[src/rtl/wb_port_arbiter.sv]
`default_nettype none
// ============================================================================
// Module   : wb_port_arbiter
// Purpose  : Shares the register-file write port between the in-order
//            pipeline write-back and an out-of-band MDU. MDU results are
//            buffered in a small FIFO and drained in idle write-back slots.
//            A starvation counter forces a drain slot by stalling the
//            pipeline.
// Revision : 1.0 - initial release
// ============================================================================
module wb_port_arbiter #(
  parameter int FIFO_DEPTH   = 2,
  parameter int STARVE_LIMIT = 4
) (
  input  logic        clk,
  input  logic        rst,
  input  logic        pipe_wb_en,
  input  logic [4:0]  pipe_dest,
  input  logic [31:0] pipe_data,
  output logic        pipe_stall,
  input  logic        mdu_valid,
  input  logic [4:0]  mdu_dest,
  input  logic [31:0] mdu_data,
  output logic        mdu_ready,
  output logic        rf_we,
  output logic [4:0]  rf_dest,
  output logic [31:0] rf_data
);

  // Index width of the FIFO; pointers carry one extra wrap bit.
  localparam int         C_AW    = $clog2(FIFO_DEPTH);
  localparam int         C_PW    = C_AW + 1;
  localparam logic [3:0] C_LIMIT = 4'(STARVE_LIMIT);

  // FIFO storage and pointers
  logic [36:0]     fifo_q [FIFO_DEPTH];
  logic [C_PW-1:0] wr_ptr_q, wr_ptr_d;
  logic [C_PW-1:0] rd_ptr_q, rd_ptr_d;

  // Starvation counter and output register
  logic [3:0]  starve_q, starve_d;
  logic        rf_we_q, rf_we_d;
  logic [4:0]  rf_dest_q, rf_dest_d;
  logic [31:0] rf_data_q, rf_data_d;

  // Combinational arbitration terms
  logic        w_pipe_req;
  logic        w_empty;
  logic        w_full;
  logic        w_force;
  logic        w_grant_fifo;
  logic        w_grant_pipe;
  logic        w_accept;
  logic        w_push;
  logic        w_pop;
  logic [36:0] w_head;

  assign w_pipe_req = pipe_wb_en && (pipe_dest != 5'd0);

  // Full when the indices match but the wrap bits differ.
  assign w_empty = (wr_ptr_q == rd_ptr_q);
  assign w_full  = (wr_ptr_q[C_AW-1:0] == rd_ptr_q[C_AW-1:0]) &&
                   (wr_ptr_q[C_AW] != rd_ptr_q[C_AW]);

  assign w_force      = !w_empty && (starve_q == C_LIMIT);
  assign w_grant_fifo = w_force || (!w_pipe_req && !w_empty);
  assign w_grant_pipe = !w_force && w_pipe_req;

  // Ready depends only on full, so a same-cycle pop never opens a slot.
  assign mdu_ready  = !rst && !w_full;
  assign pipe_stall = !rst && w_force && w_pipe_req;

  // Results aimed at r0 are accepted but silently dropped.
  assign w_accept = mdu_valid && mdu_ready;
  assign w_push   = w_accept && (mdu_dest != 5'd0);
  assign w_pop    = w_grant_fifo;

  assign w_head = fifo_q[rd_ptr_q[C_AW-1:0]];

  // Pointer advance; pointers wrap naturally through the extra bit.
  always_comb begin
    wr_ptr_d = wr_ptr_q + {{C_AW{1'b0}}, w_push};
    rd_ptr_d = rd_ptr_q + {{C_AW{1'b0}}, w_pop};
  end

  // Starvation counter: counts pipeline wins while MDU data waits.
  always_comb begin
    starve_d = starve_q;
    if (w_empty || w_grant_fifo) begin
      starve_d = 4'd0;
    end else if (w_grant_pipe && (starve_q != C_LIMIT)) begin
      starve_d = starve_q + 4'd1;
    end
  end

  // Winner selection for the write port; address/data hold when idle.
  always_comb begin
    rf_we_d   = 1'b0;
    rf_dest_d = rf_dest_q;
    rf_data_d = rf_data_q;
    if (w_grant_fifo) begin
      rf_we_d   = 1'b1;
      rf_dest_d = w_head[36:32];
      rf_data_d = w_head[31:0];
    end else if (w_grant_pipe) begin
      rf_we_d   = 1'b1;
      rf_dest_d = pipe_dest;
      rf_data_d = pipe_data;
    end
  end

  // FIFO payload storage; contents are qualified by the pointers only.
  always_ff @(posedge clk) begin
    if (w_push && !rst) begin
      fifo_q[wr_ptr_q[C_AW-1:0]] <= {mdu_dest, mdu_data};
    end
  end

  // Control state and registered write-port outputs.
  always_ff @(posedge clk) begin
    if (rst) begin
      wr_ptr_q  <= '0;
      rd_ptr_q  <= '0;
      starve_q  <= 4'd0;
      rf_we_q   <= 1'b0;
      rf_dest_q <= 5'd0;
      rf_data_q <= 32'd0;
    end else begin
      wr_ptr_q  <= wr_ptr_d;
      rd_ptr_q  <= rd_ptr_d;
      starve_q  <= starve_d;
      rf_we_q   <= rf_we_d;
      rf_dest_q <= rf_dest_d;
      rf_data_q <= rf_data_d;
    end
  end

  assign rf_we   = rf_we_q;
  assign rf_dest = rf_dest_q;
  assign rf_data = rf_data_q;

endmodule
`default_nettype wire

[config.mk]
export PLATFORM = ihp-sg13g2
export DESIGN_NAME = wb_port_arbiter
export DESIGN_NICKNAME = d
export VERILOG_FILES = /design/src/rtl/wb_port_arbiter.sv
export SDC_FILE = /design/constraint.sdc
export NUM_CORES = 1
export LEC_CHECK = 0
export BUFFER_PORTS_ARGS = -buffer_cell sg13g2_buf_2
export CORE_AREA = 18 18 172 191
export DETAILED_ROUTE_END_ITERATION = 7
export DIE_AREA = 0 0 190 209
export SETUP_SLACK_MARGIN = 0.02
export SYNTH_ARGS = -nofsm -noshare
export SYNTH_HDL_FRONTEND = slang
export SYNTH_SLANG_ARGS = --single-unit
[constraint.sdc]
create_clock -name clk -period 2 [get_ports clk]
set_input_delay 0.6 -clock clk [delete_from_list [all_inputs] [get_ports clk]]
set_output_delay 0.6 -clock clk [all_outputs]
set_load 0.1 [all_outputs]
[ihp-sg13g2_excerpts/config.mk]
# Some lines of ihp-sg13g2/config.mk
# The design's config.mk overrides what is set with ?=.
export DONT_USE_CELLS += \
sg13g2_lgcp_1 \
sg13g2_sighold \
sg13g2_slgcp_1 \
sg13g2_dfrbp_2
export MIN_ROUTING_LAYER    ?= Metal2
export MAX_ROUTING_LAYER    ?= Metal5
[ihp-sg13g2_excerpts/tech.lef]
# Some lines of ihp-sg13g2/lef/sg13g2_tech.lef
LAYER Metal2
  TYPE ROUTING ;
  DIRECTION VERTICAL ;
  PITCH 0.48 ;
  WIDTH 0.20 ;
END Metal2
LAYER Metal3
  TYPE ROUTING ;
  DIRECTION HORIZONTAL ;
  PITCH 0.42 ;
  WIDTH 0.20 ;
END Metal3
LAYER Metal4
  TYPE ROUTING ;
  DIRECTION VERTICAL ;
  PITCH 0.48 ;
  WIDTH 0.20 ;
END Metal4
LAYER Metal5
  TYPE ROUTING ;
  DIRECTION HORIZONTAL ;
  PITCH 0.42 ;
  WIDTH 0.20 ;
END Metal5
# Some lines of ihp-sg13g2/lef/sg13g2_stdcell.lef
SITE CoreSite
  CLASS CORE ;
  SIZE 0.48 BY 3.78 ;
END CoreSite
[ihp-sg13g2_excerpts/setRC.tcl]
# Some lines of ihp-sg13g2/setRC.tcl
# Resistance in kohm and capacitance in pF, per um of wire. Final timing uses extracted values instead.
set_layer_rc -layer Metal2 -resistance 2.53519E-03 -capacitance 1.69121E-04
set_layer_rc -layer Metal3 -resistance 1.54329E-03 -capacitance 1.82832E-04
set_layer_rc -layer Metal4 -resistance 6.31424E-04 -capacitance 1.66454E-04
set_layer_rc -layer Metal5 -resistance 6.84051E-04 -capacitance 8.57431E-05
set_wire_rc -signal -resistance 2.07259E-03 -capacitance 1.73072E-04
set_wire_rc -clock -resistance 2.48603E-03 -capacitance 1.44812E-04
[ihp-sg13g2_excerpts/cells.lib]
/* Parts of the Liberty data used for synthesis and timing (excerpt, values as in the source). It
   holds, for a selection of cell families, the type with the most total area after synthesis (run
   1). Some cells of the worst setup path after layout (run 1) are included. Some of that path's
   arcs have their delay table, in full. Further tables are examples, with their first few index
   points only. Other cells, attributes and tables are omitted. */
/* ihp-sg13g2/lib/sg13g2_stdcell_typ_1p20V_25C.lib */
library (sg13g2_stdcell_typ_1p20V_25C) {
  delay_model : table_lookup;
  capacitive_load_unit (1,pf);
  leakage_power_unit : "1pW";
  time_unit : "1ns";
  voltage_unit : "1V";
  nom_temperature : 25;
  nom_voltage : 1.2;
  operating_conditions (sg13g2_stdcell_typ_1p20V_25C) {
    process : 1;
    temperature : 25;
    voltage : 1.2;
  }
  power_lut_template (POWER_7x7ds1) {
    variable_1 : input_transition_time;
    variable_2 : total_output_net_capacitance;
  }
  lu_table_template (TIMING_DELAY_7x7ds1) {
    variable_1 : input_net_transition;
    variable_2 : total_output_net_capacitance;
  }
  power_lut_template (passive_POWER_7x1ds1) {
    variable_1 : input_transition_time;
  }
  cell (sg13g2_a221oi_1) {
    area : 14.5152;
    cell_leakage_power : 157.856;
    pin (Y) {
      direction : "output";
      function : "!((A1*A2)+(B1*B2)+C1)";
    }
    pin (A1) {
      direction : "input";
      capacitance : 0.00296655;
      rise_capacitance : 0.00294125;
      fall_capacitance : 0.00299185;
    }
    pin (A2) {
      direction : "input";
      capacitance : 0.00300247;
      rise_capacitance : 0.00305076;
      fall_capacitance : 0.00295419;
    }
    pin (B1) {
      direction : "input";
      capacitance : 0.00292453;
      rise_capacitance : 0.00291621;
      fall_capacitance : 0.00293285;
    }
    pin (B2) {
      direction : "input";
      capacitance : 0.00302059;
      rise_capacitance : 0.00308525;
      fall_capacitance : 0.00295594;
    }
    pin (C1) {
      direction : "input";
      capacitance : 0.0028559;
      rise_capacitance : 0.00293337;
      fall_capacitance : 0.00277843;
    }
  }
  cell (sg13g2_buf_2) {
    area : 9.072;
    pin (X) {
      direction : "output";
      function : "A";
      timing () {
        related_pin : "A";
        timing_sense : positive_unate;
        timing_type : combinational;
        cell_fall (TIMING_DELAY_7x7ds1) {
          index_1 ("0.0186, 0.0966, 0.174, 0.3294, 0.6408, 1.263, 2.5074");
          index_2 ("0.001, 0.0468, 0.078, 0.1296, 0.216, 0.36, 0.6");
          values ( \
            "0.0610477, 0.122568, 0.157706, 0.215185, 0.311077, 0.470558, 0.736255", \
            "0.0973287, 0.160149, 0.195372, 0.252816, 0.348678, 0.508213, 0.773823", \
            "0.121182, 0.185907, 0.221283, 0.278717, 0.374545, 0.533945, 0.799671", \
            "0.154834, 0.224317, 0.259635, 0.317004, 0.4127, 0.572011, 0.837483", \
            "0.200369, 0.278554, 0.314848, 0.371552, 0.466412, 0.625818, 0.890958", \
            "0.25536, 0.348347, 0.386094, 0.442896, 0.537948, 0.696205, 0.961124", \
            "0.323575, 0.436744, 0.478766, 0.539276, 0.635419, 0.794093, 1.05872" \
          );
        }
      }
    }
    pin (A) {
      direction : "input";
      capacitance : 0.00261926;
      rise_capacitance : 0.002663;
      fall_capacitance : 0.00257552;
    }
  }
  cell (sg13g2_dfrbpq_1) {
    area : 48.9888;
    cell_leakage_power : 510.516;
    pin (Q) {
      direction : "output";
      function : "IQ";
    }
    pin (CLK) {
      direction : "input";
      capacitance : 0.00276968;
      rise_capacitance : 0.00296935;
      fall_capacitance : 0.00253673;
      internal_power () {
        rise_power (passive_POWER_7x1ds1) {
          index_1 ("0.0186, 0.0966");
          values ( \
            "0.0110468, 0.0106605" \
          );
        }
      }
    }
    pin (D) {
      direction : "input";
      capacitance : 0.00141962;
      rise_capacitance : 0.00140953;
      fall_capacitance : 0.00142972;
    }
    pin (RESET_B) {
      direction : "input";
      capacitance : 0.00508666;
      rise_capacitance : 0.00509659;
      fall_capacitance : 0.00507838;
    }
    ff (IQ,IQN) {
      clear : "RESET_B'";
      clocked_on : "CLK";
      next_state : "D";
    }
  }
  cell (sg13g2_mux2_1) {
    area : 18.144;
    cell_leakage_power : 246.339;
    pin (X) {
      direction : "output";
      function : "(!S*A0)+(S*A1)";
      internal_power () {
        related_pin : "S";
        rise_power (POWER_7x7ds1) {
          index_1 ("0.0186, 0.0966");
          index_2 ("0.001, 0.0234");
          values ( \
            "0.00907677, 0.00945737", \
            "0.00898543, 0.00934673" \
          );
        }
      }
    }
    pin (A0) {
      direction : "input";
      capacitance : 0.00278055;
      rise_capacitance : 0.00282301;
      fall_capacitance : 0.00273808;
    }
    pin (A1) {
      direction : "input";
      capacitance : 0.00288461;
      rise_capacitance : 0.0029269;
      fall_capacitance : 0.00284232;
    }
    pin (S) {
      direction : "input";
      capacitance : 0.00505031;
      rise_capacitance : 0.00509659;
      fall_capacitance : 0.00500403;
    }
  }
  cell (sg13g2_nor2_2) {
    area : 10.8864;
    pin (Y) {
      direction : "output";
      function : "!(A+B)";
      timing () {
        related_pin : "A";
        timing_sense : negative_unate;
        timing_type : combinational;
        cell_fall (TIMING_DELAY_7x7ds1) {
          index_1 ("0.0186, 0.0966, 0.174, 0.3294, 0.6408, 1.263, 2.5074");
          index_2 ("0.001, 0.0234, 0.039, 0.0648, 0.108, 0.18, 0.3");
          values ( \
            "0.0236448, 0.0508169, 0.0683908, 0.097183, 0.145152, 0.224997, 0.357875", \
            "0.0488899, 0.091966, 0.11369, 0.145627, 0.195128, 0.275196, 0.407952", \
            "0.0630889, 0.119788, 0.147083, 0.184969, 0.24015, 0.323685, 0.457255", \
            "0.0821447, 0.160538, 0.196736, 0.246165, 0.313683, 0.409898, 0.552432", \
            "0.107761, 0.21851, 0.269656, 0.336558, 0.427792, 0.549322, 0.718819", \
            "0.140389, 0.295625, 0.369342, 0.466302, 0.592059, 0.759088, 0.979223", \
            "0.180284, 0.392225, 0.497334, 0.637543, 0.821696, 1.05597, 1.36156" \
          );
        }
      }
    }
    pin (A) {
      direction : "input";
      capacitance : 0.00580332;
      rise_capacitance : 0.0057576;
      fall_capacitance : 0.00584904;
    }
    pin (B) {
      direction : "input";
      capacitance : 0.00560432;
      rise_capacitance : 0.00575112;
      fall_capacitance : 0.00545751;
    }
  }
  cell (sg13g2_o21ai_1) {
    area : 9.072;
    cell_leakage_power : 126.64;
    pin (Y) {
      direction : "output";
      function : "!((A1+A2)*B1)";
    }
    pin (A1) {
      direction : "input";
      capacitance : 0.00337155;
      rise_capacitance : 0.00346418;
      fall_capacitance : 0.00327892;
    }
    pin (A2) {
      direction : "input";
      capacitance : 0.0033406;
      rise_capacitance : 0.00352754;
      fall_capacitance : 0.00315366;
    }
    pin (B1) {
      direction : "input";
      capacitance : 0.00320963;
      rise_capacitance : 0.00329962;
      fall_capacitance : 0.00311964;
    }
  }
  cell (sg13g2_or3_1) {
    area : 12.7008;
    pin (X) {
      direction : "output";
      function : "(A+B+C)";
      timing () {
        related_pin : "B";
        timing_sense : positive_unate;
        timing_type : combinational;
        cell_rise (TIMING_DELAY_7x7ds1) {
          index_1 ("0.0186, 0.0966, 0.174, 0.3294, 0.6408, 1.263, 2.5074");
          index_2 ("0.001, 0.0234, 0.039, 0.0648, 0.108, 0.18, 0.3");
          values ( \
            "0.0619402, 0.128653, 0.172164, 0.243598, 0.363272, 0.562185, 0.893444", \
            "0.100845, 0.168181, 0.211721, 0.283231, 0.402853, 0.602032, 0.933461", \
            "0.126526, 0.195142, 0.23864, 0.310164, 0.429851, 0.628781, 0.960133", \
            "0.163857, 0.234807, 0.278529, 0.349822, 0.469597, 0.668609, 0.99984", \
            "0.215214, 0.293916, 0.336869, 0.407926, 0.527219, 0.72569, 1.05838", \
            "0.282335, 0.375686, 0.420568, 0.491051, 0.610327, 0.807465, 1.13818", \
            "0.368748, 0.485311, 0.533065, 0.603755, 0.722969, 0.921257, 1.25198" \
          );
        }
      }
    }
    pin (A) {
      direction : "input";
      capacitance : 0.00259423;
      rise_capacitance : 0.00260481;
      fall_capacitance : 0.00258366;
    }
    pin (B) {
      direction : "input";
      capacitance : 0.00252763;
      rise_capacitance : 0.00256438;
      fall_capacitance : 0.00249088;
    }
    pin (C) {
      direction : "input";
      capacitance : 0.00240308;
      rise_capacitance : 0.00249939;
      fall_capacitance : 0.00230678;
    }
  }
}
The excerpt's cells in the synthesized netlist (run 1)
Cells by type: dfrbpq_1 (number 120, area of all instances 5878.7 um^2); mux2_1 (number 74, area of all instances 1342.7 um^2); a221oi_1 (number 38, area of all instances 551.6 um^2); o21ai_1 (number 39, area of all instances 353.8 um^2); buf_2 (number 11, area of all instances 99.8 um^2); or3_1 (number 1, area of all instances 12.7 um^2); other types (24) (number 223, area of all instances 2038.0 um^2); total (number 506, area of all instances 10277.2 um^2).

Worst setup path after layout (run 1), arc by arc
Loads are pin plus wire capacitance. Wire resistance can move a delay away from a plain table lookup.

Kind: input port to output port. Arrival at the input port: 0.6000 ns.

Arcs: buf_2 (arc A->X, edge in and out fall->fall, input wire delay 0.0000 ns, slew at the input 0.0000 ns, fanout 2, output load 0.0146 pF, arc delay 0.0705 ns); nor4_2 (arc A->Y, edge in and out fall->rise, input wire delay 0.0002 ns, slew at the input 0.0338 ns, fanout 3, output load 0.0160 pF, arc delay 0.2063 ns); a21o_1 (arc A2->X, edge in and out rise->rise, input wire delay 0.0003 ns, slew at the input 0.1875 ns, fanout 2, output load 0.0070 pF, arc delay 0.1646 ns); or3_1 (arc B->X, edge in and out rise->rise, input wire delay 0.0000 ns, slew at the input 0.0446 ns, fanout 2, output load 0.0114 pF, arc delay 0.1059 ns); nor2_2 (arc A->Y, edge in and out rise->fall, input wire delay 0.0001 ns, slew at the input 0.0576 ns, fanout 1, output load 0.0241 pF, arc delay 0.0720 ns); buf_16 (arc A->X, edge in and out fall->fall, input wire delay 0.0007 ns, slew at the input 0.0532 ns, fanout 1, output load 0.1038 pF, arc delay 0.0971 ns).

Arrival: 1.3196 ns. Data required time: 1.4000 ns. Slack: 0.0804 ns.

==> impl_metrics.toml, run 1 <==
[cells_and_area]
n_antenna_cell = 0
design_area_um2 = 13900
final_nets = 893
drive_gt1_frac = 0.228
area_growth_pct = 35.2
num-fill-cells = 1459

[global_routing]
grt_pass1_wl_mm = 33.9
grtUsageTotal = 0.0756
antenna_found_initial = 0
grt_max_degree = 17
grt_pass1_vias = 4784
gr-total-overflow = 0

[sta]
drv_fanout = 1
rsz0062_at_grt = "false"
fin_crit_ps = 1920
tightest_slew_ps = 326
fmaxAchievable_mhz = 521
slew_viol_final = 0
setup_tns_ps = 0
finalSetupViolations = 0
final_hold_viol_count = 0
fin_skew_ps = 6.02
period_share = 0.960
slew-limit-headroom = 0.870
setup_ws_ps = 80.4

[worst_setup_path]
cp.required_ps = 1400
cp_max_fo = 3
arrival_ps = 1320
crit_slowest_cell = "nor4_2"
path_buf_inv = 2
cp.depth = 6
cp_cell_sequence = "buf_2, nor4_2, a21o_1, or3_1, nor2_2, buf_16"
start_kind = "input port"
r2r_cells = 8
cp-end-kind = "primary output"
critical_path_class = "in -> out"
cpPeakStageDelay_ps = 210
cp_top_family = "simple AND/OR/NAND/NOR gates"

[floorplan]
dieArea_um2 = 39700
die_h_um = 209
nWellTaps = 0
initial_utilization = 0.393
coreArea_um2 = 26100
die_x_um = 190
pin_count = 118
rows = 45

[clock_network]
clockBufferDepth = 3
cts_root_buf = "buf_8"
ctsHtreeMaxLevel = 5
cts_tree = "built"
cts_buffers = 49
cts.clk_slew.worst_paths_ps = 20
clock_latency_ps = 360
holdBufCountCts = 0
cts_num_sinks = 120

[status]
violations = "max-fanout violations"
status = "finished, violations left"

[power_and_ir_drop]
power_frac_clock = 0.356
swShare = 0.231
power-per-cell-area_nw_per_um2 = 668
p_leak_uw = 0.861
pwr-share-comb = 0.173
intPower_uw = 7130
p_seq_frac = 0.471
power.switching_uw = 2150
ir_drop_v = 0.00587

[placement]
gp_congestion = 0.529
place_ws_ps = 7.22
dp_hpwl_mm = 17.3
io_buffers = 117
placed_area_um2 = 12300

[yosys]
ys_ff_latch = 120
yosysSeqAreaShare = 0.572
synth_area_per_cell_um2 = 20.3
synth_flop_cell = "dfrbpq_1"
synth.top_cells.by_count = "120 x dfrbpq_1, 74 x mux2_1, 40 x inv_1"
synthTopCellsByArea = "dfrbpq_1 57%, mux2_1 13%, a221oi_1 5.4%, a22oi_1 3.9%, o21ai_1 3.4%"
synth_cells = 506
yosys_warnings = 1
yosysTopAreaCell = "dfrbpq_1"
yosysMostFrequentCell = "dfrbpq_1"
yosys.cell_types.count = 30
synth_top_area_frac = 0.572
netlist_area_um2 = 10300

[drt]
drc = 0
drt_wl_total_mm = 22.4
via_per_inst = 5.48
detail-route-antenna-nets = 0
drt_iter0_markers = 235
drt_first_pass_iters = 4
route.vias.total = 4501
wl_per_cell_um = 27.2

[hold_path]
hold_depth = 2
hold_class = "reg -> reg"

[flow_run]
drv_cap = 0
## cells by family after synthesis
| family | count (synthesis) | share of synthesized area |
|---|---|---|
| buffers and inverters | 84 | 0.0689 |
| muxes | 74 | 0.131 |
| DFF | 120 | 0.572 |
| other | 1 | 0.000706 |
| and+or+nand+nor | 102 | 0.0858 |
| AOI/OAI and AO/OA | 117 | 0.131 |
| xor gates and xnor gates | 8 | 0.0113 |
## power groups by stage
stage | sequential [µW] | clock (µW) | combinational [µW]
finish | 4370 | 3300 | 1610
global placement | 4370 | 0 | 1570
floorplan | 4770 | 0 | 783
global route | 4420 | 3470 | 1740
CTS | 4370 | 3340 | 1610
detailed placement | 4390 | 0 | 1600
## final timing paths
check / slack [ps] / startpoint / endpoint
setup / recovery: 80 / pipe_dest[3] / pipe_stall
setup reg to reg: 350 / starve_q[0] / rf_data[10]
hold reg to reg: 300 / rf_data[11] / rf_data[11]
hold / removal: 300 / rf_data[11] / rf_data[11]
## metrics by stage
step	utilization	hold slack [ps]	power (µW)	std cells
final	0.532	299	9280	821
after global routing	0.532	314	9630	821
after CTS	0.531	301	9330	817
after detailed placement	0.471	297	5990	760
after global placement	0.471	290	5940	760
after floorplan	-	285	5550	625
## per-layer routing
layer	global-route usage	routed length (µm)	vias up
Metal3	0.118	9750	113
Metal1	-	-	2399
Metal5	0	0	-
Metal2	0.192	11900	1989
Metal4	0.000221	727	0
## sequential cells by signal, summed over array words and instances, names as in the netlist
register	cells
fifo_q	74
rd_ptr_q	2
rf_data	32
rf_dest	5
rf_we	1
starve_q	4
wr_ptr_q	2
## worst min-delay path, delay by kind of cell, from the launching register on
family,cells,cell delay [ps]
AO/OA/AOI/OAI,1,60
flip-flops,1,170
buffers and inverters,1,30
## cell type report
type	instances	area [µm²]	share of cell area
Clock buffer	49	1500	0.108
Clock inverter	8	43.5	0.00313
Inverter	40	218	0.0157
Multi-Input combinational cell	301	3690	0.266
Sequential cell	120	5880	0.423
Tie cell	120	871	0.0627
Timing Repair Buffer	183	1690	0.121
## cell usage in the layout (no fill, tap or decap), types with 7 or more instances in the layout
cell,netlist,layout
buf_1,21,52
dfrbpq_1,120,119
buf_2,11,125
a22oi_1,37,37
inv_1,40,48
nor2_1,8,7
nand2b_1,38,38
tiehi,1,120
a221oi_1,38,38
o21ai_1,39,39
mux2_1,74,74
buf_16,0,18
nand2_1,39,39
buf_8,7,36
## repair_timing
item	CTS	global route
setup buffers	0	4
endpoints found under the setup margin	2	1
pin swaps	1	3
resized for setup	2	1
Power figures use the tool's default switching activity.
==> run 2: changes to the inputs <==
Settings changed: PLACE_DENSITY set to 0.66.
==> run 2 against run 1 <==
Net effect:
- the flow still finishes with violations (max-fanout violations)
- die area did not move
- power fell by 0.13%
- non-clock buffer count rose by 1
- clock-buffer cell count did not move
- sequential cell count did not move
- via count rose by 0.91%
- register-to-register slack got worse by 110 ps
- setup slack improved by 5.9 ps
- utilization fell by 0.23 points
- routed wire length rose by 1.9%
- combinational power barely moved
- global-route usage rose by 0.20 points
- highest routed layer unchanged
==> impl_metrics.toml, run 2 (synthesis results as in run 1) <==
[floorplan]
dieArea_um2 = 39700
initial_utilization = 0.393
die_h_um = 209
die_x_um = 190
pin_count = 118
coreArea_um2 = 26100
rows = 45
nWellTaps = 0

[clock_network]
cts-resized-gates = 0
cts_buffers = 49
cts.clk_slew.worst_paths_ps = 20
cts_tree = "built"
ctsHtreeMaxLevel = 5
cts_num_sinks = 120
clockBufferDepth = 3
cts_root_buf = "buf_8"
clock_latency_ps = 370

[sta]
slew-limit-headroom = 0.867
final_hold_viol_count = 0
setup_tns_ps = 0
fin_crit_ps = 1910
period_share = 0.957
slew_viol_final = 0
rsz0062_at_grt = "false"
finalSetupViolations = 0
fin_skew_ps = 6.23
tightest_slew_ps = 335
drv_fanout = 1
fmaxAchievable_mhz = 523

[drt]
route.vias.total = 4542
wirelength_metal2_mm = 12.3
wl_metal4_um = 396
drc = 0
wl_per_cell_um = 27.7
drt_iter0_markers = 261
drt_wl_total_mm = 22.8
detail-route-antenna-nets = 0
via_per_inst = 5.53
route.metal3.wl_mm = 10.1
drt_first_pass_iters = 4

[status]
violations = "max-fanout violations"
status = "finished, violations left"

[global_routing]
grt.busiest_layer = "Metal2"
gr-total-overflow = 0
antenna_found_initial = 0
grt_max_degree = 17
grtUsageTotal = 0.0776
grt_pass1_vias = 4936
use_metal4 = 0.00133
use_metal3 = 0.123
use_metal2 = 0.193
grt_pass1_wl_mm = 34.7

[worst_setup_path]
start_kind = "input port"
r2r_slack_ps = 240
crit_slowest_cell = "nor4_2"
cp_top_family = "simple AND/OR/NAND/NOR gates"
path_buf_inv = 2
arrival_ps = 1310
crit_start = "pipe_dest[1]"
critical_path_class = "in -> out"
r2r-start = "wr_ptr_q[0]"
reg2reg_to = "rf_data[17]"
cpPeakStageDelay_ps = 200
cp_cell_sequence = "buf_2, nor4_2, a21o_1, or3_1, nor2_2, buf_16"
endpoint = "pipe_stall"
cp.required_ps = 1400
cp.depth = 6
r2r_cells = 9
cp_max_fo = 3
cp-end-kind = "primary output"

[power_and_ir_drop]
pwr-share-comb = 0.172
swShare = 0.233
p_leak_uw = 0.862
power_frac_clock = 0.357
p_seq_frac = 0.471
intPower_uw = 7110
power.switching_uw = 2160
ir_drop_v = 0.00487
power-per-cell-area_nw_per_um2 = 670

[cells_and_area]
seq_area_um2 = 5880
n_antenna_cell = 0
multi_input_area_um2 = 3690
drive_gt1_frac = 0.215
num-fill-cells = 1454
mostFrequentLayoutCells = "121 x buf_2, 120 x dfrbpq_1, 120 x tiehi"
layout_commonest_cell = "buf_2"
area_growth_pct = 34.6
largest_register_ffs = 74
final_nets = 894
utilization = 0.530

[hold_path]
hold_class = "reg -> reg"

[placement]
dp_hpwl_mm = 17.7
gp_congestion = 0.542
io_buffers = 117

[flow_run]
drv_cap = 0
==> run 2: worst min path at each step <==
stage / from / endpoint / slack [ps] / cells past startpoint
3_5_place_dp: rf_data[27] / rf_data[27] / 300 / 2
6_report: rf_dest[0] / rf_dest[0] / 300 / 2
2_1_floorplan: fifo_q[0][0] / rf_data[0] / 280 / 2
5_1_grt: rf_data[17] / rf_data[17] / 320 / 2
4_1_cts: rf_dest[0] / rf_dest[0] / 300 / 2
3_3_place_gp: rf_data[31] / rf_data[31] / 290 / 2
==> run 2: worst register-to-register path: cells and delay by family (launching register included) <==
kind	cells	stage delay (ps)
AOI/OAI and AO/OA	3	270
buffers and inverters	4	900
and+or+nand+nor	1	60
DFF	1	220
xor gates and xnor gates	1	170
==> run 2: metal layers <==
layer   vias to the layer above  part of all wire
Metal1                     2397                 -
Metal2                     2062              0.54
Metal3                       83              0.44
Metal4                        0             0.017
Metal5                        -                 0
==> run 2: power by group through the flow <==
stage / combinational (µW) / clock (µW) / sequential (µW)
after floorplan: 783 / 0 / 4770
after global placement: 1560 / 0 / 4370
after detailed placement: 1590 / 0 / 4400
after CTS: 1600 / 3350 / 4380
after global routing: 1720 / 3470 / 4420
final: 1590 / 3310 / 4370
==> run 2: timing repair <==
| action | 4_1_cts | 5_1_grt |
|---|---|---|
| hold buffers | 0 | 0 |
| pin swaps | 1 | 1 |
| setup buffers | 1 | 1 |
| endpoints found under the setup margin | 1 | 1 |
==> run 2: final cells by class <==
type / instances / area share
Clock inverter: 8 / 0.00315
Sequential cell: 120 / 0.425
Multi-Input combinational cell: 301 / 0.267
Timing Repair Buffer: 184 / 0.118
Tie cell: 120 / 0.0630
Inverter: 40 / 0.0157
Clock buffer: 49 / 0.109
==> run 2: through the flow <==
step / power [µW] / hold slack, ps / setup slack [ps] / std cells / area [µm²]
2_1_floorplan: 5550 / 285 / 75.7 / 625 / 11100
3_3_place_gp: 5920 / 290 / 72.2 / 763 / 12300
3_5_place_dp: 5980 / 296 / 30.9 / 763 / 12300
4_1_cts: 9320 / 303 / 47.8 / 821 / 13800
5_1_grt: 9600 / 315 / 25.5 / 822 / 13800
6_report: 9270 / 297 / 86.3 / 822 / 13800
==> run 3: changes to the inputs <==
Settings changed: CORE_AREA 18 18 172 191 to 18 18 180 183, DIE_AREA 0 0 190 209 to 0 0 198 201.
Clock period 2 ns to 1.8 ns, I/O delays scaled along.
==> run 3 against run 2 <==
Net effect:
- the flow still finishes with violations (max-fanout violations)
- global-route usage about the same
- highest routed layer unchanged
- cell area rose by 1.4%
- critical path depth stayed put
- clock-buffer cell count stayed put
- sequential power increased by 11%
==> impl_metrics.toml, run 3 (synthesis results as in run 1) <==
[status]
status = "finished, violations left"
violations = "max-fanout violations"

[cells_and_area]
n_antenna_cell = 0
num-fill-cells = 1442
final_nets = 900
mostFrequentLayoutCells = "125 x buf_2, 120 x tiehi, 118 x dfrbpq_1"
design_area_um2 = 14000
largest_register_ffs = 74
drive_gt1_frac = 0.237
layout_commonest_cell = "buf_2"
area_growth_pct = 36.5
finalNonFillerCells = 828

[sta]
fin_crit_ps = 1760
fin_skew_ps = 5.65
final_hold_viol_count = 0
setup_ws_ps = 38.7
tightest_slew_ps = 306
period_share = 0.978
rsz0062_at_grt = "true"
finalSetupViolations = 0
drv_fanout = 1
fmaxAchievable_mhz = 568
slew-limit-headroom = 0.878
setup_tns_ps = 0
holdWs_ps = 300
slew_viol_final = 0

[drt]
via_per_inst = 5.54
drt_first_pass_iters = 4
drt_wl_total_mm = 23.0
drt_iter0_markers = 239
wl_per_cell_um = 27.7
drc = 0
detail-route-antenna-nets = 0
route.vias.total = 4590

[global_routing]
antenna_found_initial = 0
grt_pass1_wl_mm = 34.5
gr-total-overflow = 0
grt_max_degree = 17
grtUsageTotal = 0.0773
grt_pass1_vias = 4963

[worst_setup_path]
arrival_ps = 1220
start_kind = "input port"
critical_path_class = "in -> out"
cp.required_ps = 1260
cp_max_fo = 2
cp-end-kind = "primary output"

[floorplan]
nWellTaps = 0
pin_count = 118
coreArea_um2 = 26300
die_h_um = 201
initial_utilization = 0.391
dieArea_um2 = 39800
rows = 43
die_x_um = 198

[power_and_ir_drop]
ir_drop_v = 0.00813
p_leak_uw = 0.867
power-per-cell-area_nw_per_um2 = 738

[placement]
io_buffers = 117
place_ws_ps = -56.3
placed_area_um2 = 12400
dp.cells = 769
gp_congestion = 0.509
dp_hpwl_mm = 17.7

[clock_network]
cts.clk_slew.worst_paths_ps = 20
cts_tree = "built"
clockBufferDepth = 3
ctsHtreeMaxLevel = 5
cts_buffers = 49
clock_latency_ps = 370
cts_num_sinks = 120
holdBufCountCts = 0
cts_root_buf = "buf_8"

[hold_path]
hold_class = "reg -> reg"

[flow_run]
drv_cap = 0
[run 3: changes by cell type in the layout (fill, tap and decap cells not counted), sizes merged]
cell  delta
buf      +6
[run 3: area by class of cell]
| cell class | instances | area, µm² | share of cell area |
|---|---|---|---|
| Tie cell | 120 | 871 | 0.0621 |
| Sequential cell | 120 | 5880 | 0.419 |
| Multi-Input combinational cell | 301 | 3690 | 0.263 |
| Clock inverter | 8 | 43.5 | 0.00310 |
| Clock buffer | 49 | 1500 | 0.107 |
| Inverter | 40 | 218 | 0.0155 |
| Timing Repair Buffer | 190 | 1820 | 0.130 |
[run 3: path summary, 6_finish.rpt]
check	startpoint	to	slack (ps)	cells after the start
min reg2reg	rf_data[18]	rf_data[18]	300	2
max	pipe_dest[3]	pipe_stall	40	6
min	rf_data[18]	rf_data[18]	300	2
max reg2reg	wr_ptr_q[0]	rf_data[15]	230	9
[run 3: metrics by stage]
| stage | utilization | total power, µW |
|---|---|---|
| floorplan | - | 6170 |
| global placement | 0.472 | 6610 |
| detailed placement | 0.472 | 6670 |
| CTS | 0.532 | 10400 |
| global route | 0.534 | 10700 |
| finish | 0.534 | 10400 |
[run 3: critical path, stage by stage]
cell and delay (ps):
buf_16 60, nor4_2 180, a21o_1 160, or3_1 110, nor2_2 70, buf_16 100
[run 3: report_power, final]
group | internal, µW | total (µW) | switching [µW]
Clock | 2640 | 3680 | 1040
Combinational | 691 | 1820 | 1120
Sequential | 4600 | 4860 | 259
Total | 7930 | 10400 | 2420
[run 3: layer usage]
layer | up-vias | global-route usage | wire length [µm]
Metal5 | - | 0 | 0
Metal1 | 2416 | - | -
Metal2 | 2099 | 0.190 | 12100
Metal3 | 75 | 0.127 | 10500
Metal4 | 0 | 0 | 459
[run 3: timing repair]
item | in CTS | in global routing
pin swaps | 2 | 5
setup buffers | 2 | 1
cloned | 0 | 0
gates resized for setup | 3 | 4
endpoints found under the setup margin | 2 | 2
